`src/rtl/pkt_dedup.sv`:
```
// Streaming adjacent-duplicate remover for sorted packets. One word is held back so
// that the last unique word of a packet can carry end-of-packet; length is reported per packet.
module pkt_dedup #(
  parameter int DWIDTH      = 8,
  parameter int MAX_PKT_LEN = 1024,
  localparam int LEN_W      = $clog2(MAX_PKT_LEN + 1)
) (
  input  logic              clk_i,
  input  logic              rst_ni,
  input  logic [DWIDTH-1:0] snk_data_i,
  input  logic              snk_startofpacket_i,
  input  logic              snk_endofpacket_i,
  input  logic              snk_valid_i,
  output logic              snk_ready_o,
  output logic [DWIDTH-1:0] src_data_o,
  output logic              src_startofpacket_o,
  output logic              src_endofpacket_o,
  output logic              src_valid_o,
  input  logic              src_ready_i,
  output logic [LEN_W-1:0]  len_o,
  output logic              len_valid_o,
  output logic              err_o
);

  typedef enum logic [1:0] {IDLE, BODY, FLUSH} state_t;

  state_t              state, state_nxt;
  logic [DWIDTH-1:0]   hold_data, hold_nxt;
  logic                first_pend, first_nxt;
  logic [LEN_W-1:0]    out_cnt;

  logic                emit, emit_sop, emit_eop;
  logic [DWIDTH-1:0]   emit_data;
  logic                err_nxt, abort;
  logic                out_free, acc, taken, restart;

  assign out_free    = !src_valid_o || src_ready_i;
  assign snk_ready_o = (state != FLUSH) && out_free;
  assign acc         = snk_valid_i && snk_ready_o;
  assign taken       = src_valid_o && src_ready_i;
  // A sop beat always starts a fresh packet, whether we were idle or mid-packet.
  assign restart     = (state == IDLE) || snk_startofpacket_i;

  always_comb begin
    state_nxt = state;
    hold_nxt  = hold_data;
    first_nxt = first_pend;
    emit      = 1'b0;
    emit_data = hold_data;
    emit_sop  = 1'b0;
    emit_eop  = 1'b0;
    err_nxt   = 1'b0;
    abort     = 1'b0;
    case (state)
      IDLE, BODY: begin
        if (acc) begin
          if (state == BODY && snk_startofpacket_i) begin
            abort   = 1'b1;
            err_nxt = 1'b1;
          end
          if (restart) begin
            if (!snk_startofpacket_i) begin
              err_nxt = 1'b1;
            end else if (snk_endofpacket_i) begin
              emit      = 1'b1;
              emit_data = snk_data_i;
              emit_sop  = 1'b1;
              emit_eop  = 1'b1;
              state_nxt = IDLE;
            end else begin
              hold_nxt  = snk_data_i;
              first_nxt = 1'b1;
              state_nxt = BODY;
            end
          end else if (snk_data_i == hold_data) begin
            if (snk_endofpacket_i) begin
              emit      = 1'b1;
              emit_sop  = first_pend;
              emit_eop  = 1'b1;
              state_nxt = IDLE;
            end
          end else begin
            emit      = 1'b1;
            emit_sop  = first_pend;
            hold_nxt  = snk_data_i;
            first_nxt = 1'b0;
            if (snk_endofpacket_i) state_nxt = FLUSH;
          end
        end
      end
      FLUSH: begin
        if (out_free) begin
          emit      = 1'b1;
          emit_eop  = 1'b1;
          state_nxt = IDLE;
        end
      end
      default: state_nxt = IDLE;
    endcase
  end

  always_ff @(posedge clk_i or negedge rst_ni) begin
    if (!rst_ni) begin
      state      <= IDLE;
      hold_data  <= '0;
      first_pend <= 1'b0;
      err_o      <= 1'b0;
    end else begin
      state      <= state_nxt;
      hold_data  <= hold_nxt;
      first_pend <= first_nxt;
      err_o      <= err_nxt;
    end
  end

  always_ff @(posedge clk_i or negedge rst_ni) begin
    if (!rst_ni) begin
      src_data_o          <= '0;
      src_startofpacket_o <= 1'b0;
      src_endofpacket_o   <= 1'b0;
      src_valid_o         <= 1'b0;
    end else if (emit) begin
      src_data_o          <= emit_data;
      src_startofpacket_o <= emit_sop;
      src_endofpacket_o   <= emit_eop;
      src_valid_o         <= 1'b1;
    end else if (taken) begin
      src_valid_o         <= 1'b0;
    end
  end

  // An abort clears the count even if a beat of the dead packet leaves this cycle.
  always_ff @(posedge clk_i or negedge rst_ni) begin
    if (!rst_ni) begin
      out_cnt     <= '0;
      len_o       <= '0;
      len_valid_o <= 1'b0;
    end else begin
      len_valid_o <= 1'b0;
      if (taken) begin
        if (src_endofpacket_o) begin
          len_o       <= out_cnt + 1'b1;
          len_valid_o <= 1'b1;
          out_cnt     <= '0;
        end else begin
          out_cnt     <= out_cnt + 1'b1;
        end
      end
      if (abort) out_cnt <= '0;
    end
  end

endmodule

```
`config.mk`:
```
export PLATFORM = asap7
export DESIGN_NAME = pkt_dedup
export DESIGN_NICKNAME = d
export VERILOG_FILES = /design/src/rtl/pkt_dedup.sv
export SDC_FILE = /design/constraint.sdc
export NUM_CORES = 1
export LEC_CHECK = 0
export BUFFER_PORTS_ARGS = -buffer_cell BUFx2_ASAP7_75t_R
export CAP_MARGIN = 10
export CELL_PAD_IN_SITES_DETAIL_PLACEMENT = 1
export CELL_PAD_IN_SITES_GLOBAL_PLACEMENT = 2
export CORE_ASPECT_RATIO = 1.5
export CORE_MARGIN = 1
export CORE_UTILIZATION = 35
export CORNER = TC
export DETAILED_ROUTE_END_ITERATION = 10
export PLACE_DENSITY = 0.79
export SLEW_MARGIN = 40
export SYNTH_ARGS = -nofsm -noshare
export SYNTH_HDL_FRONTEND = slang
export SYNTH_SLANG_ARGS = --single-unit
```
`constraint.sdc`:
```
# times in ps, capacitances in fF
create_clock -name clk_i -period 270 [get_ports clk_i]
set_clock_uncertainty 10 [all_clocks]
set_input_delay 13.5 -clock clk_i [delete_from_list [all_inputs] [get_ports clk_i]]
set_output_delay 13.5 -clock clk_i [all_outputs]
set_load 5 [all_outputs]
```
`asap7_excerpts/config.mk`:
```
# From asap7/config.mk (excerpt)
# The design's config.mk overrides what is set with ?=.
export DONT_USE_CELLS          = *x1p*_ASAP7* *xp*_ASAP7*
export DONT_USE_CELLS          += SDF* ICG*
export PLACE_DENSITY ?= 0.60
export MIN_ROUTING_LAYER       ?= M2
export MIN_CLK_ROUTING_LAYER   ?= M4
export MAX_ROUTING_LAYER       ?= M7
```
`asap7_excerpts/tech.lef`:
```
# From asap7/lef/asap7_tech_1x_201209.lef (excerpt)
LAYER M2
  TYPE ROUTING ;
  DIRECTION HORIZONTAL ;
  WIDTH 0.018 ;
  PITCH 0.045 0.036 ;
END M2
LAYER M3
  TYPE ROUTING ;
  DIRECTION VERTICAL ;
  PITCH 0.036 ;
  WIDTH 0.018 ;
END M3
LAYER M4
  TYPE ROUTING ;
  DIRECTION HORIZONTAL ;
  PITCH 0.048 ;
  WIDTH 0.024 ;
END M4
LAYER M5
  TYPE ROUTING ;
  DIRECTION VERTICAL ;
  PITCH 0.048 ;
  WIDTH 0.024 ;
END M5
LAYER M6
  TYPE ROUTING ;
  DIRECTION HORIZONTAL ;
  PITCH 0.064 ;
  WIDTH 0.032 ;
END M6
LAYER M7
  TYPE ROUTING ;
  DIRECTION VERTICAL ;
  PITCH 0.064 ;
  WIDTH 0.032 ;
  TYPE ROUTING ;
  DIRECTION VERTICAL ;
END M7
# From asap7/lef/asap7sc7p5t_28_R_1x_220121a.lef (excerpt)
SITE asap7sc7p5t
  CLASS CORE ;
  SIZE 0.054 BY 0.270 ;
END asap7sc7p5t
```
`asap7_excerpts/setRC.tcl`:
```
# From asap7/setRC.tcl (excerpt)
# kohm/um and fF/um, for estimates until the routed wires are extracted.
set_layer_rc -layer M2 -resistance 4.62311E-02 -capacitance 1.84542E-01
set_layer_rc -layer M3 -resistance 3.63251E-02 -capacitance 1.53955E-01
set_layer_rc -layer M4 -resistance 2.03083E-02 -capacitance 1.89434E-01
set_layer_rc -layer M5 -resistance 1.93005E-02 -capacitance 1.71593E-01
set_layer_rc -layer M6 -resistance 1.18619E-02 -capacitance 1.76146E-01
set_layer_rc -layer M7 -resistance 1.25311E-02 -capacitance 1.47030E-01
set_wire_rc -signal -resistance 3.23151E-02 -capacitance 1.73323E-01
set_wire_rc -clock -resistance 5.13971E-02 -capacitance 1.44549E-01
```
`asap7_excerpts/cells.lib`:
```
/* Parts of the Liberty data used for synthesis and timing (excerpt, values as in the source).
   Cells: for some kinds of gate, the type with the most instances after synthesis (run 1). It also
   covers part of the worst setup path after layout (run 1). Some of that path's arcs have their
   delay table, in full. Where several tables fit an arc's edges, the slowest sets its delay; tables
   that set no delay on this path are left out. All files have the units and conditions of the
   first. Other cells, attributes and tables are omitted. */
/* asap7/lib/NLDM/asap7sc7p5t_AO_RVT_TT_nldm_211120.lib.gz */
library (asap7sc7p5t_AO_RVT_TT_nldm_211120) {
  delay_model : table_lookup;
  capacitive_load_unit (1,ff);
  leakage_power_unit : "1pW";
  time_unit : "1ps";
  voltage_unit : "1V";
  input_threshold_pct_fall : 50;
  input_threshold_pct_rise : 50;
  nom_temperature : 25;
  nom_voltage : 0.7;
  output_threshold_pct_fall : 50;
  output_threshold_pct_rise : 50;
  slew_lower_threshold_pct_fall : 10;
  slew_lower_threshold_pct_rise : 10;
  slew_upper_threshold_pct_fall : 90;
  slew_upper_threshold_pct_rise : 90;
  operating_conditions (PVT_0P7V_25C) {
    process : 1;
    temperature : 25;
    voltage : 0.7;
  }
  cell (AO21x1_ASAP7_75t_R) {
    area : 0.08748;
    leakage_power () {
      value : 121.333;
    }
    pin (Y) {
      direction : output;
      function : "(A1 * A2) + (B)";
      max_capacitance : 46.08;
    }
    pin (A1) {
      direction : input;
      capacitance : 0.556025;
    }
    pin (A2) {
      direction : input;
      capacitance : 0.57002;
    }
    pin (B) {
      direction : input;
      capacitance : 0.570737;
    }
  }
}
/* asap7/lib/NLDM/asap7sc7p5t_INVBUF_RVT_TT_nldm_220122.lib.gz */
library (asap7sc7p5t_INVBUF_RVT_TT_nldm_211120) {
  cell (INVx1_ASAP7_75t_R) {
    area : 0.04374;
    leakage_power () {
      value : 51.1588;
    }
    pin (Y) {
      direction : output;
      function : "!A";
      max_capacitance : 46.08;
    }
    pin (A) {
      direction : input;
      capacitance : 0.619928;
    }
  }
}
/* asap7/lib/NLDM/asap7sc7p5t_OA_RVT_TT_nldm_211120.lib.gz */
library (asap7sc7p5t_OA_RVT_TT_nldm_211120) {
  lu_table_template (delay_template_7x7_x1) {
    variable_1 : input_net_transition;
    variable_2 : total_output_net_capacitance;
  }
  cell (OA211x2_ASAP7_75t_R) {
    area : 0.11664;
    pin (Y) {
      direction : output;
      function : "(A1 * B * C) + (A2 * B * C)";
      max_capacitance : 92.16;
      timing () {
        related_pin : "B";
        timing_sense : positive_unate;
        timing_type : combinational;
        when : "(A1 * A2 * C)";
        cell_fall (delay_template_7x7_x1) {
          index_1 ("5, 10, 20, 40, 80, 160, 320");
          index_2 ("1.44, 2.88, 5.76, 11.52, 23.04, 46.08, 92.16");
          values ( \
            "35.09, 39.0991, 45.5272, 56.2338, 75.6081, 113.393, 188.486", \
            "36.8354, 40.8781, 47.2683, 57.9714, 77.4708, 115.231, 190.341", \
            "40.1358, 44.159, 50.5925, 61.3056, 80.8182, 118.601, 193.693", \
            "47.7278, 51.6978, 58.1822, 68.9126, 88.4301, 126.244, 201.343", \
            "61.6576, 65.7377, 72.195, 82.9658, 102.491, 140.269, 215.308", \
            "82.877, 87.5061, 94.5731, 105.796, 125.486, 163.275, 238.28", \
            "113.474, 118.779, 126.622, 138.773, 158.961, 196.839, 271.905" \
          );
        }
      }
    }
    pin (A1) {
      direction : input;
      capacitance : 0.488092;
    }
    pin (A2) {
      direction : input;
      capacitance : 0.516908;
    }
    pin (B) {
      direction : input;
      capacitance : 0.393812;
    }
    pin (C) {
      direction : input;
      capacitance : 0.404454;
    }
  }
}
/* asap7/lib/NLDM/asap7sc7p5t_SEQ_RVT_TT_nldm_220123.lib */
library (asap7sc7p5t_SEQ_RVT_TT_nldm_220123) {
  lu_table_template (delay_template_7x7) {
    variable_1 : input_net_transition;
    variable_2 : total_output_net_capacitance;
  }
  cell (DFFASRHQNx1_ASAP7_75t_R) {
    area : 0.37908;
    leakage_power () {
      value : 288.555;
    }
    pin (QN) {
      direction : output;
      function : "IQN";
      max_capacitance : 46.08;
      timing () {
        related_pin : "CLK";
        timing_sense : non_unate;
        timing_type : rising_edge;
        cell_rise (delay_template_7x7) {
          index_1 ("5, 10, 20, 40, 80, 160, 320");
          index_2 ("0.72, 1.44, 2.88, 5.76, 11.52, 23.04, 46.08");
          values ( \
            "51.286, 56.4726, 65.0016, 79.1087, 103.387, 149.391, 240.437", \
            "53.0107, 58.1956, 66.7304, 80.8384, 105.117, 151.12, 242.151", \
            "56.3661, 61.5683, 70.0939, 84.197, 108.496, 154.343, 245.679", \
            "61.9452, 67.1315, 75.668, 89.7751, 114.05, 160.054, 251.087", \
            "69.8395, 75.034, 83.5705, 97.6775, 121.97, 167.944, 259.157", \
            "80.5917, 85.7686, 94.3048, 108.414, 132.658, 178.637, 269.669", \
            "94.6007, 99.7828, 108.309, 122.414, 146.703, 192.672, 283.54" \
          );
        }
      }
    }
    pin (CLK) {
      direction : input;
      capacitance : 0.462899;
    }
    pin (D) {
      direction : input;
      capacitance : 0.561679;
    }
    pin (RESETN) {
      direction : input;
      capacitance : 0.73979;
    }
    pin (SETN) {
      direction : input;
      capacitance : 1.07945;
    }
    ff (IQN,IQNN) {
      clear : "!SETN";
      clocked_on : "CLK";
      next_state : "!D";
      preset : "!RESETN";
    }
  }
}
/* asap7/lib/NLDM/asap7sc7p5t_SIMPLE_RVT_TT_nldm_211120.lib.gz */
library (asap7sc7p5t_SIMPLE_RVT_TT_nldm_211120) {
  lu_table_template (delay_template_7x7_x1) {
    variable_1 : input_net_transition;
    variable_2 : total_output_net_capacitance;
  }
  cell (OR4x1_ASAP7_75t_R) {
    area : 0.10206;
    pin (Y) {
      direction : output;
      function : "(A) + (B) + (C) + (D)";
      max_capacitance : 46.08;
      timing () {
        related_pin : "D";
        timing_sense : positive_unate;
        timing_type : combinational;
        cell_fall (delay_template_7x7_x1) {
          index_1 ("5, 10, 20, 40, 80, 160, 320");
          index_2 ("0.72, 1.44, 2.88, 5.76, 11.52, 23.04, 46.08");
          values ( \
            "36.674, 40.7448, 47.3437, 58.3922, 78.1093, 115.792, 190.54", \
            "37.6846, 41.7428, 48.3407, 59.393, 79.099, 116.809, 191.546", \
            "39.549, 43.6281, 50.2253, 61.2706, 80.98, 118.685, 193.412", \
            "42.9612, 47.0284, 53.5922, 64.6341, 84.3385, 122.039, 196.768", \
            "47.8582, 52.0525, 58.8766, 70.0989, 89.9795, 127.712, 202.461", \
            "54.7942, 59.236, 66.3184, 77.8726, 98.0583, 136.125, 210.858", \
            "65.7483, 70.5089, 78.165, 90.1969, 110.737, 148.931, 224.166" \
          );
        }
      }
    }
    pin (A) {
      direction : input;
      capacitance : 0.596175;
    }
    pin (B) {
      direction : input;
      capacitance : 0.551855;
    }
    pin (C) {
      direction : input;
      capacitance : 0.547777;
    }
    pin (D) {
      direction : input;
      capacitance : 0.567232;
    }
  }
}
```
Word-level counts from Yosys, hierarchy flattened
Index checks and enable logic that the tools add are counted.
{"block": "totals", "register_bits": 46, "inputBits": 14, "wordCells": 89}
{"block": "op_classes", "n_addsub": 1, "eq_ne": 11, "mux": 52, "reduce_logical": 14}
{"cell": "$mux 8", "count": 9}
{"cell": "$mux 11", "count": 3}
{"cell": "$mux 1", "count": 30}
{"cell": "$mux 2", "count": 7}
{"cell": "$ne 2x2->1 const B", "count": 6}
{"cell": "$add 11x1->11 const B", "count": 1}
{"cell": "$eq 8x8->1", "count": 1}
{"cell": "$ne 3x3->1 const B", "count": 2}
{"cell": "$reduce_and 5->1", "count": 1}
{"cell": "$logic_and 1x1->1", "count": 4}
{"cell": "$pmux 1 s2", "count": 2}
{"cell": "$pmux 2 s2", "count": 1}
{"cell": "$reduce_and 4->1", "count": 1}
{"cell": "$reduce_bool 2->1", "count": 2}
{"cell": "$eq 2x1->1 const B", "count": 1}
{"cell": "$eq 2x2->1 const B", "count": 1}
{"cell": "$logic_not 2->1", "count": 1}
{"cell": "$logic_or 1x1->1", "count": 2}
{"cell": "$reduce_and 2->1", "count": 1}
{"cell": "$reduce_or 2->1", "count": 1}
{"cell": "$logic_not 1->1", "count": 1}

Logic depth before layout (Yosys ltp)
Gate-level depths: netlist (run 1).
{"block": "logic_depth", "ltp_word": 7, "depth_mapped": 7, "ltp_nobuf": 5}

Worst setup path after synthesis (run 1)
No wires, ideal clock.
{"block": "synth_timing", "path_kind": "reg-to-reg", "start": "register out_cnt[4]", "end": "register len_o[9]", "setup_time_ps": 26.5, "arrival_time_ps": 276.4, "required_time_ps": 233.5, "setup_slack_ps": -42.8, "stages_incl_launch_ff": 7, "path_buffers": 1, "synth_period_minus_slack_ps": 312.8, "path_cell_list": "DFFASRHQNx1 > OR5x1 > BUFx2 > OR5x1 > AND2x2 > OA21x2 > AOI21x1"}
{"block": "synth_between", "elab_chain_cells": 1}
{"element": "from (decl)", "line_no": "30", "source": "logic [LEN_W-1:0] out_cnt;"}
{"element": "from (signal assigned)", "line_no": "146", "source": "out_cnt <= out_cnt + 1'b1;"}
{"element": "$add 11x1->11", "line_no": "142", "source": "len_o <= out_cnt + 1'b1;"}
{"element": "to (signal assigned)", "line_no": "142"}
{"element": "to (decl)", "line_no": "20", "source": "output logic [LEN_W-1:0] len_o,"}
Every way passes these cells.
A chain may end at the register's enable or synchronous reset.

Final worst setup path (run 1)
{"block": "layout_timing", "start": "register hold_data[1]", "end": "register src_data_o[0]"}
{"block": "layout_between", "elab_chain_cells": 5}
{"element": "from (decl)", "line_no": "28", "source": "logic [DWIDTH-1:0] hold_data, hold_nxt;"}
{"element": "from (signal assigned)", "line_no": "110", "source": "hold_data <= hold_nxt;"}
{"element": "$eq 8x8->1", "line_no": "75", "source": "end else if (snk_data_i == hold_data) begin"}
{"element": "$mux 1", "line_no": "75"}
{"element": "$mux 1", "line_no": "61", "source": "if (restart) begin"}
{"element": "$mux 1", "line_no": "56", "source": "if (acc) begin"}
{"element": "$pmux 1 s2", "line_no": "54", "source": "case (state)"}
{"element": "to (signal assigned)", "line_no": "123", "source": "src_data_o <= emit_data;"}
{"element": "to (decl)", "line_no": "15", "source": "output logic [DWIDTH-1:0] src_data_o,"}
Every way passes these cells.

Cells and area after synthesis (run 1), for the excerpt's cell types
{"cell_type": "DFFASRHQNx1", "count": 46, "area_um2": 17.438}
{"cell_type": "INVx1", "count": 46, "area_um2": 2.012}
{"cell_type": "AO21x1", "count": 30, "area_um2": 2.624}
{"cell_type": "OA211x2", "count": 18, "area_um2": 2.100}
{"cell_type": "OR4x1", "count": 12, "area_um2": 1.225}
{"cell_type": "types not in the excerpt (26)", "count": 133, "area_um2": 14.084}
{"cell_type": "all cells", "count": 285, "area_um2": 39.483}

Cell delays on the worst setup path of the routed design (run 1)
Extracted parasitics: loads include the wires, and delays are computed at the effective capacitance, not at the whole load.
{"block": "layout_launch", "path_kind": "reg-to-reg", "launch_clock_arrival_ps": 59.1}
{"cell_type": "DFFASRHQNx1", "arc": "CLK to QN", "edges": "rise to rise", "wire_delay_in_ps": 0.0, "input_slew_ps": 28.2, "fanout": 3, "output_load_fF": 2.67, "cell_delay_ps": 71.0}
{"cell_type": "XNOR2x2", "arc": "B to Y", "edges": "rise to fall", "wire_delay_in_ps": 0.2, "input_slew_ps": 37.8, "fanout": 1, "output_load_fF": 0.94, "cell_delay_ps": 40.5}
{"cell_type": "OR4x1", "arc": "D to Y", "edges": "fall to fall", "wire_delay_in_ps": 0.1, "input_slew_ps": 10.3, "fanout": 3, "output_load_fF": 2.54, "cell_delay_ps": 46.6}
{"cell_type": "OA211x2", "arc": "A2 to Y", "edges": "fall to fall", "wire_delay_in_ps": 0.4, "input_slew_ps": 27.4, "fanout": 5, "output_load_fF": 3.93, "cell_delay_ps": 44.3}
{"cell_type": "OR4x1", "arc": "B to Y", "edges": "fall to fall", "wire_delay_in_ps": 0.2, "input_slew_ps": 24.7, "fanout": 1, "output_load_fF": 0.56, "cell_delay_ps": 37.7}
{"cell_type": "OA211x2", "arc": "B to Y", "edges": "fall to fall", "wire_delay_in_ps": 0.0, "input_slew_ps": 12.9, "fanout": 1, "output_load_fF": 0.66, "cell_delay_ps": 35.6}
{"block": "layout_path_end", "arrival_time_ps": 335.7, "required_time_ps": 313.5, "setup_slack_ps": -22.2}

==> impl_metrics.toml, run 1 <==
[outcome]
status = "finished with violations"
violations = "negative setup slack"

[timing]
post-route-period-util_pct = 108
finalMaxSlewViolations = 0
setup_viol = 22
timing.final.hold_violations = 0
rsz0062_at_grt = "yes"
slew_headroom_pct = 53.2
min_period_ps = 292
fin_ws_ps = -22.2
tightest_slew_ps = 150
clock.fmax_mhz = 3420

[finish]
layout.nets = 431
n_antenna_cell = 0
layout-drive-gt1-share_pct = 43.3
fillCellCount = 770
synthToLayoutAreaGrowth_pct = 32.0
finalInstanceArea_um2 = 52.1
fin_util_pct = 47.5

[die]
coreArea_um2 = 110
rows = 47
num_io_pins = 39
die_w_um = 10.7
die_y_um = 15.0
initial_core_util_pct = 36.0
dieArea_um2 = 160

[critical_path]
rrSetupSlack_ps = -22
crit_family = "simple AND/OR/NAND/NOR gates"
critPathLaunchType = "flip-flop"
worst_ep_required_time_ps = 314
critPathBufInv = 0
crit_chain = "XNOR2x2 > OR4x1 > OA211x2 > OR4x1 > OA211x2"
critPathCaptureType = "flip-flop"
critPathMaxFanout = 5
worstPathArrival_ps = 336
critPathKind = "reg2reg"
max_stage_delay_ps = 71
critPathSlowestCell = "DFFASRHQNx1"

[grt]
grt_max_degree = 47
grt_pass1_wl_um = 1370
grtUsageTotal_pct = 6.69
grt_overflow_total = 0
grt_pass1_vias = 2935

[drt]
via_per_inst = 5.84
firstDrtPassIters = 3
drt_iter0_markers = 44
antenna_left = 0
vias = 2992
routed_wl_um = 851
drc_errors = 0
wl_per_cell_um = 1.66

[clock_tree]
htreeDepth = 2
cts_tree = "done"
clock_tree.buffer_depth = 2
cts_buffers = 5
cts.sinks = 46
clk_latency_ps = 59
cts-root-buf = "BUFx4"
path_clk_slew_ps = 28

[synthesis]
yosys_warnings = 1
syn_area_per_cell_um2 = 0.139
synth.ff_latch_count = 46
synthTopCellsByArea = "DFFASRHQNx1 44%, AO21x1 6.6%, OA211x2 5.3%"
synth_top_area_cell = "DFFASRHQNx1"
synth_cells = 285
synthDistinctLibCells = 31
yosys.area.top_type_share_pct = 44.2
syn_area_um2 = 39.5
synth_seq_area_share_pct = 44.2

[power]
peakVddDrop_mv = 3.45
power_density_mw_per_mm2 = 17000
power.leakage_nw = 40.2

[min_path]
hp-class = "in2reg"

[placed_design]
gp_congestion = 0.544
dp_hpwl_um = 656
io_buffers = 38
place_area_um2 = 49.2

[flow_run]
cap_violations = 0
[final timing paths]
check	start	endpoint	depth (start not counted)
worst max register to register	hold_data[1]	src_data_o[0]	5
worst min register to register	len_o[9]	len_o[9]	1
worst max-delay path	hold_data[1]	src_data_o[0]	5
max in group asynchronous	rst_ni	err_o	4
worst min-delay path	snk_data_i[5]	hold_data[5]	3
min in group asynchronous	rst_ni	len_o[4]	4
[registers in the layout, indices dropped and copies added (netlist names)]
name and flops:
len_o 11, out_cnt 11, hold_data 8, src_data_o 8, state 2, err_o 1, first_pend 1, len_valid_o 1
src_endofpacket_o 1, src_startofpacket_o 1, src_valid_o 1
[layout by cell type, fill, tap and decap left out, types with 5 or more instances in the layout]
master	instances
OR4x2	5
XOR2x2	8
AO21x1	30
INVx1	45
BUFx2	50
AND3x1	10
NAND2x1	14
OR4x1	11
BUFx3	37
OA21x2	11
AND2x2	7
TIEHIx1	46
OR2x2	11
BUFx4	5
NOR2x1	8
DFFASRHQNx1	46
OAI21x1	7
XNOR2x2	9
BUFx6f	8
OA211x2	19
[per-layer routing]
| layer | routed length [um] | track usage [%] | share of wire [%] |
|---|---|---|---|
| M2 | 286 | 12.1 | 34 |
| M3 | 498 | 16.1 | 59 |
| M4 | 38 | 1.66 | 4.5 |
| M5 | 27 | 2.02 | 3.2 |
| M6 | 0 | 0 | 0 |
| M7 | 0 | 0 | 0 |
[synthesized netlist by cell type]
cell type,n
INVx1,46
OA21x2,11
OR4x2,4
XNOR2x2,9
OR3x1,4
OAI21x1,7
OAI22x1,1
BUFx2,10
AND3x1,11
AO22x2,1
OA211x2,18
AND4x1,4
OR4x1,12
NOR2x1,9
OR2x2,11
AOI21x1,3
DFFASRHQNx1,46
NOR2x2,1
BUFx6f,2
TIEHIx1,1
AO32x1,4
NAND2x1,14
BUFx3,3
AOI211x1,1
OR5x1,3
XOR2x2,8
NAND3x1,1
XNOR2x1,1
AND2x2,8
AND5x1,1
AO21x1,30
[worst min-delay path, stage by stage]
cell	delay, ps
BUFx2	20
OA211x2	36
AO21x1	19
[metrics by stage]
step	hold WS, ps	worst slack, ps	power [W]	TNS, ps	std cells
after CTS	0.227	-20.1	0.000885	-299	504
after global placement	49.0	-23.3	0.000765	-299	484
after floorplan	-17.7	-29.2	0.000652	-369	330
after global routing	0.112	-27.0	0.000924	-422	512
final	1.15	-22.2	0.000888	-309	512
after detailed placement	32.1	-30.1	0.000770	-402	484
[layout make-up]
| cell class | instances | area [um^2] | area share [%] |
|---|---|---|---|
| Multi-Input combinational cell | 178 | 19.2 | 36.8 |
| Clock inverter | 2 | 0.160 | 0.308 |
| Tap cell | 94 | 2.74 | 5.26 |
| Timing Repair Buffer | 94 | 7.98 | 15.3 |
| Clock buffer | 6 | 0.583 | 1.12 |
| Sequential cell | 46 | 17.4 | 33.5 |
| Inverter | 46 | 2.03 | 3.89 |
| Tie cell | 46 | 2.01 | 3.86 |
[kinds of logic (layout without fill, tap and decap cells)]
family | after synthesis | in the layout | synth area share (%)
buffers and inverters | 61 | 148 | 8.35
DFF | 46 | 46 | 44.2
xor gates and xnor gates | 18 | 18 | 7.35
other | 1 | 46 | 0.111
AOI/OAI and AO/OA | 76 | 77 | 20.1
and+or+nand+nor | 83 | 83 | 19.9
[power breakdown]
group | internal, W | switching (W)
combinational | 0.000226 | 0.000232
clock | 0.0000407 | 0.0000679
sequential | 0.000267 | 0.0000538
total | 0.000534 | 0.000354
[repair_timing]
item / in CTS / in global routing
hold buffers: 9 / 4
hold endpoints to repair: 53 / 23
gates cloned: 1 / 0
resized for setup: 7 / 1
pin swaps: 22 / 8
setup buffers: 2 / 4
setup endpoints to repair: 30 / 29
(Power assumes the default switching activity.)
==> inputs of run 2 (changes only) <==
--- a/config.mk
+++ b/config.mk
@@ -5,6 +5,7 @@
 export SDC_FILE = /design/constraint.sdc
 export NUM_CORES = 1
 export LEC_CHECK = 0
+export ABC_AREA = 1
 export BUFFER_PORTS_ARGS = -buffer_cell BUFx2_ASAP7_75t_R
 export CAP_MARGIN = 10
 export CELL_PAD_IN_SITES_DETAIL_PLACEMENT = 1
==> run 2 against run 1 <==
  * The run still ends with negative setup slack unresolved
  * Global-route usage increased by 0.12 points
  * Hold slack improved by 1.2 ps
  * Combinational power increased by 40%
==> impl_metrics.toml, run 2 <==
[outcome]
status = "finished with violations"
violations = "negative setup slack"

[placed_design]
io_buffers = 38
gp_congestion = 0.536
place_area_um2 = 52.3
dp_hpwl_um = 646
preCtsSetupSlack_ps = -12.8

[grt]
grt_pass1_vias = 3124
grt_pass1_wl_um = 1420
grtUsageTotal_pct = 6.81
grt_overflow_total = 0
grt_max_degree = 47

[synthesis]
synthDistinctLibCells = 25
syn_area_um2 = 40.8
synth_flop_cell = "DFFASRHQNx1"
yosys_warnings = 1
synthArstFlopShare_pct = 100
synth_top_area_cell = "DFFASRHQNx1"
yosys-top-cells-count = "58 x INVx1, 46 x DFFASRHQNx1, 37 x NOR2x1"
synth_cells = 295
synthTopCellsByArea = "DFFASRHQNx1 43%, OAI21x1 10%, NOR2x1 7.9%"
yosys.area.top_type_share_pct = 42.7
synth_seq_area_share_pct = 42.7
syn_area_per_cell_um2 = 0.138
synth.ff_latch_count = 46
yosysMostFrequentCell = "INVx1"

[timing]
fin_ws_ps = -10.3
finalMaxSlewViolations = 0
tightest_slew_ps = 145
min_period_ps = 280
rsz0062_at_grt = "yes"
worst_hold_slack_ps = 2.36
setup_viol = 17
tns_ps = -108
clock.fmax_mhz = 3570
post-route-period-util_pct = 104
timing.final.hold_violations = 0
slew_headroom_pct = 54.6

[critical_path]
critPathMaxFanout = 5
reg2reg_from = "state[0]"
worstPathArrival_ps = 310
worst_ep_required_time_ps = 300
critPathKind = "reg2reg"
critPathLaunchType = "flip-flop"
critPathCaptureType = "flip-flop"
startpoint = "state[0]"

[drt]
dr_wl_m4_um = 39
wl_m3_um = 516
drc_errors = 0
drt_iter0_markers = 33
routed_wl_um = 856
firstDrtPassIters = 2
via_per_inst = 5.23
wl_per_cell_um = 1.52
wl_m2_um = 277
vias = 2949
antenna_left = 0

[power]
p_sw_share_pct = 43.3
power.internal_w = 0.000597
clkPwrFrac_pct = 9.9
pwr-share-comb_pct = 60.7
p_sw_w = 0.000456
power_w = 0.00105
p_seq_share_pct = 29.4
power_density_mw_per_mm2 = 18400
peakVddDrop_mv = 4.02
power.leakage_nw = 43.8

[clock_tree]
cts.sinks = 46
path_clk_slew_ps = 26
cts_buffers = 5
cts_tree = "done"
htreeDepth = 2
clk_latency_ps = 57
clock_tree.buffer_depth = 2
cts-root-buf = "BUFx4"

[flow_run]
cap_violations = 0

[die]
die_w_um = 10.8
die_y_um = 15.2
coreArea_um2 = 113
num_io_pins = 39
initial_core_util_pct = 36.0
rows = 48
dieArea_um2 = 165

[min_path]
hp-class = "in2reg"
hp-start = "snk_valid_i"

[finish]
layout.nets = 482
mostFrequentLayoutCells = "62 x BUFx2, 57 x INVx1, 54 x BUFx3"
synthToLayoutAreaGrowth_pct = 40.6
n_antenna_cell = 0
reg.largest.list = "len_o (11), out_cnt (11)"
finalInstanceArea_um2 = 57.4
final_common_cell = "BUFx2"
layout-drive-gt1-share_pct = 36.3
-- run 2: changes by cell type after synthesis, sizes merged, moves of 7 or more --
cell,delta
AND3,-7
AO21,-11
AOI21,+12
BUF,-7
INV,+15
NAND2,+9
NOR2,+27
NOR3,+10
OA21,-10
OA211,-18
OAI21,+29
OR2,-11
OR4,-16
-- run 2: stage by stage --
stage	instances	util, %
6_report	564	50.6
3_5_place_dp	512	46.1
2_1_floorplan	340	-
5_1_grt	564	50.6
4_1_cts	555	49.5
3_3_place_gp	512	46.1
-- run 2: path summary, 6_finish.rpt --
check | endpoint | slack (ps) | cells past startpoint
max in group asynchronous | hold_data[6] | 205 | 4
max | src_data_o[5] | -10 | 9
min reg2reg | first_pend | 48 | 1
max reg2reg | src_data_o[5] | -10 | 9
min in group asynchronous | out_cnt[10] | 9 | 4
min | state[0] | 2 | 4
-- run 2: area by class of cell --
type,count,area (um^2)
inverter,61,2.74
clock inverter,1,0.0875
tap,96,2.80
clock buffer,6,0.583
sequential,46,17.4
tie,46,2.01
multi-input combinational,179,20.6
timing repair inverter,1,0.0729
fill,820,56.0
timing repair buffer,128,11.1
-- run 2: power by group through the flow --
stage,clock [W],sequential (W),combinational [W]
2_1_floorplan,0,0.000328,0.000403
3_3_place_gp,0,0.000316,0.000583
3_5_place_dp,0,0.000318,0.000589
4_1_cts,0.000107,0.000311,0.000630
5_1_grt,0.000113,0.000315,0.000673
6_report,0.000104,0.000310,0.000640
-- run 2: timing repair --
item | CTS | global route
hold buffers | 22 | 3
pin swaps | 13 | 14
hold endpoints to repair | 66 | 11
gates resized for setup | 12 | 7
gates cloned | 3 | 0
endpoints found under the setup margin | 20 | 26
setup buffers | 11 | 6
-- run 2: critical path, cell delays in order (launching register included) --
cell         delay [ps]
DFFASRHQNx1          65
BUFx3                26
NAND2x2              11
AND3x4               31
NAND2x2              14
BUFx6f               19
NOR2x2               21
BUFx6f               29
NOR3x1               20
NOR2x1               14
-- run 2: per-layer routing --
metal  global-route usage [%]  part of all wire (%)  vias to the layer above
M6                          0                     0                        0
M4                       1.72                   4.6                       23
M7                          0                     0                        -
M5                       1.89                   2.6                        0
M2                       11.9                    32                     1638
M1                          -                     -                     1220
M3                       16.9                    60                       68
-- run 2: logic make-up (layout without fill, tap and decap cells) --
family	count (synthesis)	count (layout)	synth area share (%)
AO/OA/AOI/OAI	78	78	21.4
XOR/XNOR	16	16	6.29
flip-flops	46	46	42.7
buffers and inverters	69	197	8.43
other	1	46	0.107
AND/OR/NAND/NOR	85	85	21.0
==> inputs of run 3 (changes only) <==
--- a/config.mk
+++ b/config.mk
@@ -16,7 +16,7 @@
 export CORNER = TC
 export DETAILED_ROUTE_END_ITERATION = 10
 export PLACE_DENSITY = 0.79
-export SLEW_MARGIN = 40
+export SLEW_MARGIN = 20
 export SYNTH_ARGS = -nofsm -noshare
 export SYNTH_HDL_FRONTEND = slang
 export SYNTH_SLANG_ARGS = --single-unit
==> constraint.sdc (replaced) <==
# times in ps, capacitances in fF
create_clock -name clk_i -period 250 [get_ports clk_i]
set_clock_uncertainty 10 [all_clocks]
set_input_delay 12.5 -clock clk_i [delete_from_list [all_inputs] [get_ports clk_i]]
set_output_delay 12.5 -clock clk_i [all_outputs]
set_load 5 [all_outputs]
==> run 3 against run 2 <==
  * The flow still finishes with violations (negative setup slack)
  * Clock power is 13% higher
  * Routed wire length fell by 1.5%
  * Non-clock buffer count increased by 5
==> impl_metrics.toml, run 3 (synthesis results as in run 2) <==
[outcome]
status = "finished with violations"
violations = "negative setup slack"

[grt]
grt-busiest-layer = "M3"
grt_overflow_total = 0
grt_pass1_wl_um = 1430
grtUsageTotal_pct = 6.84
grtUsagem4_pct = 1.72
grt_max_degree = 47
grt_pass1_vias = 3197
grt_util_m3_pct = 17.3
m2_usage_pct = 11.6

[clock_tree]
cts.sinks = 46
clock_tree.buffer_depth = 2
cts_buffers = 5
clk_latency_ps = 59
cts-root-buf = "BUFx4"
htreeDepth = 2
cts_tree = "done"
path_clk_slew_ps = 27

[timing]
timing.final.hold_violations = 0
clock.fmax_mhz = 3590
fin_ws_ps = -28.4
tightest_slew_ps = 145
min_period_ps = 278
rsz0062_at_grt = "yes"
setup_viol = 36
tns_ps = -745
slew_headroom_pct = 54.7
finalMaxSlewViolations = 0
post-route-period-util_pct = 111

[finish]
final_common_cell = "BUFx2"
fillCellCount = 823
mostFrequentLayoutCells = "60 x BUFx2, 58 x BUFx3, 55 x INVx1"
n_antenna_cell = 0
layout.nets = 486
synthToLayoutAreaGrowth_pct = 42.2
layout-drive-gt1-share_pct = 38.3
reg.largest.list = "len_o (11), out_cnt (11)"

[die]
coreArea_um2 = 113
initial_core_util_pct = 36.0
die_y_um = 15.2
dieArea_um2 = 165
num_io_pins = 39
die_w_um = 10.8
rows = 48

[placed_design]
dp_hpwl_um = 664
io_buffers = 38
gp_congestion = 0.514

[critical_path]
critPathLaunchType = "flip-flop"
max_stage_delay_ps = 69
critPathKind = "reg2reg"
critPathCaptureType = "flip-flop"
critPathMaxFanout = 8
worstPathArrival_ps = 311
critPathSlowestCell = "DFFASRHQNx1"
crit_chain = "INVx2 > NAND2x2 > AND3x4 > NAND2x2 > AO21x1 > AOI21x1 > BUFx6f > BUFx6f > OAI21x1"
worst_ep_required_time_ps = 283

[drt]
routed_wl_um = 843
drc_errors = 0
vias = 2992
wl_per_cell_um = 1.48
drt_iter0_markers = 11
via_per_inst = 5.26
firstDrtPassIters = 3
antenna_left = 0

[min_path]
hp-class = "in2reg"

[flow_run]
cap_violations = 0

[power]
peakVddDrop_mv = 4.47
power_w = 0.00114
power_density_mw_per_mm2 = 19700
power.leakage_nw = 44.8
==> run 3: changes by cell type in the layout (fill, tap and decap cells not counted), sizes merged <==
| cell | previous run | this run |
|---|---|---|
| BUF | 134 | 139 |
==> run 3: power by group <==
| part | internal, W | switching, W | total, W |
|---|---|---|---|
| logic | 0.000304 | 0.000384 | 0.000688 |
| registers | 0.000297 | 0.0000400 | 0.000337 |
| clock network | 0.0000440 | 0.0000738 | 0.000118 |
| total | 0.000645 | 0.000498 | 0.00114 |
==> run 3: final cells by class <==
| cell class | instances | area [um^2] | area share, % |
|---|---|---|---|
| clock buffers | 6 | 0.583 | 1.00 |
| inverters | 61 | 2.77 | 4.77 |
| repair buffers | 133 | 11.7 | 20.1 |
| tie cells | 46 | 2.01 | 3.47 |
| multi-input cells | 179 | 20.6 | 35.5 |
| flip-flops and latches | 46 | 17.4 | 30.0 |
| well taps | 96 | 2.80 | 4.82 |
| clock inverters | 2 | 0.160 | 0.276 |
==> run 3: repair_timing <==
item                                   CTS  global route
setup endpoints to repair               39            43
hold buffers                            22             0
cloned                                   3             0
resized for setup                       18            10
endpoints found under the hold margin   66             0
pin swaps                               12            10
setup buffers                            5             3
==> run 3: routing by layer <==
| layer | vias up | routed length (um) | part of all wire [%] |
|---|---|---|---|
| M7 | - | 0 | 0 |
| M6 | 0 | 0 | 0 |
| M5 | 0 | 19 | 2.3 |
| M4 | 27 | 47 | 5.6 |
| M3 | 84 | 508 | 60 |
| M2 | 1650 | 267 | 32 |
| M1 | 1231 | - | - |
==> run 3: per-stage QoR <==
| step | util [%] | setup WS [ps] | area (um^2) | hold WS [ps] | std cells |
|---|---|---|---|---|---|
| detailed placement | 47.4 | -34.9 | 53.7 | 41.3 | 529 |
| CTS | 50.6 | -30.1 | 57.4 | 1.94 | 567 |
| global route | 51.2 | -38.4 | 58.0 | 5.06 | 569 |
| global placement | 47.4 | -28.0 | 53.7 | 40.3 | 529 |
| floorplan | - | -68.4 | 43.1 | -18.7 | 340 |
| finish | 51.2 | -28.4 | 58.0 | 4.81 | 569 |
==> run 3: worst paths after layout <==
kind,cells after the start,slack [ps],endpoint,from
max,9,-28,hold_data[3],src_valid_o
min,4,5,state[1],snk_endofpacket_i
max reg2reg,9,-28,hold_data[3],src_valid_o
min reg2reg,1,47,first_pend,first_pend
max in group asynchronous,4,184,len_o[3],rst_ni
min in group asynchronous,4,8,len_o[9],rst_ni
==> run 3: worst max-delay path: cells and delay by family, from the launching register on <==
kind            cells  cell delay (ps)
buf+inv             3               69
compound gates      3               49
flops               1               69
simple gates        3               60
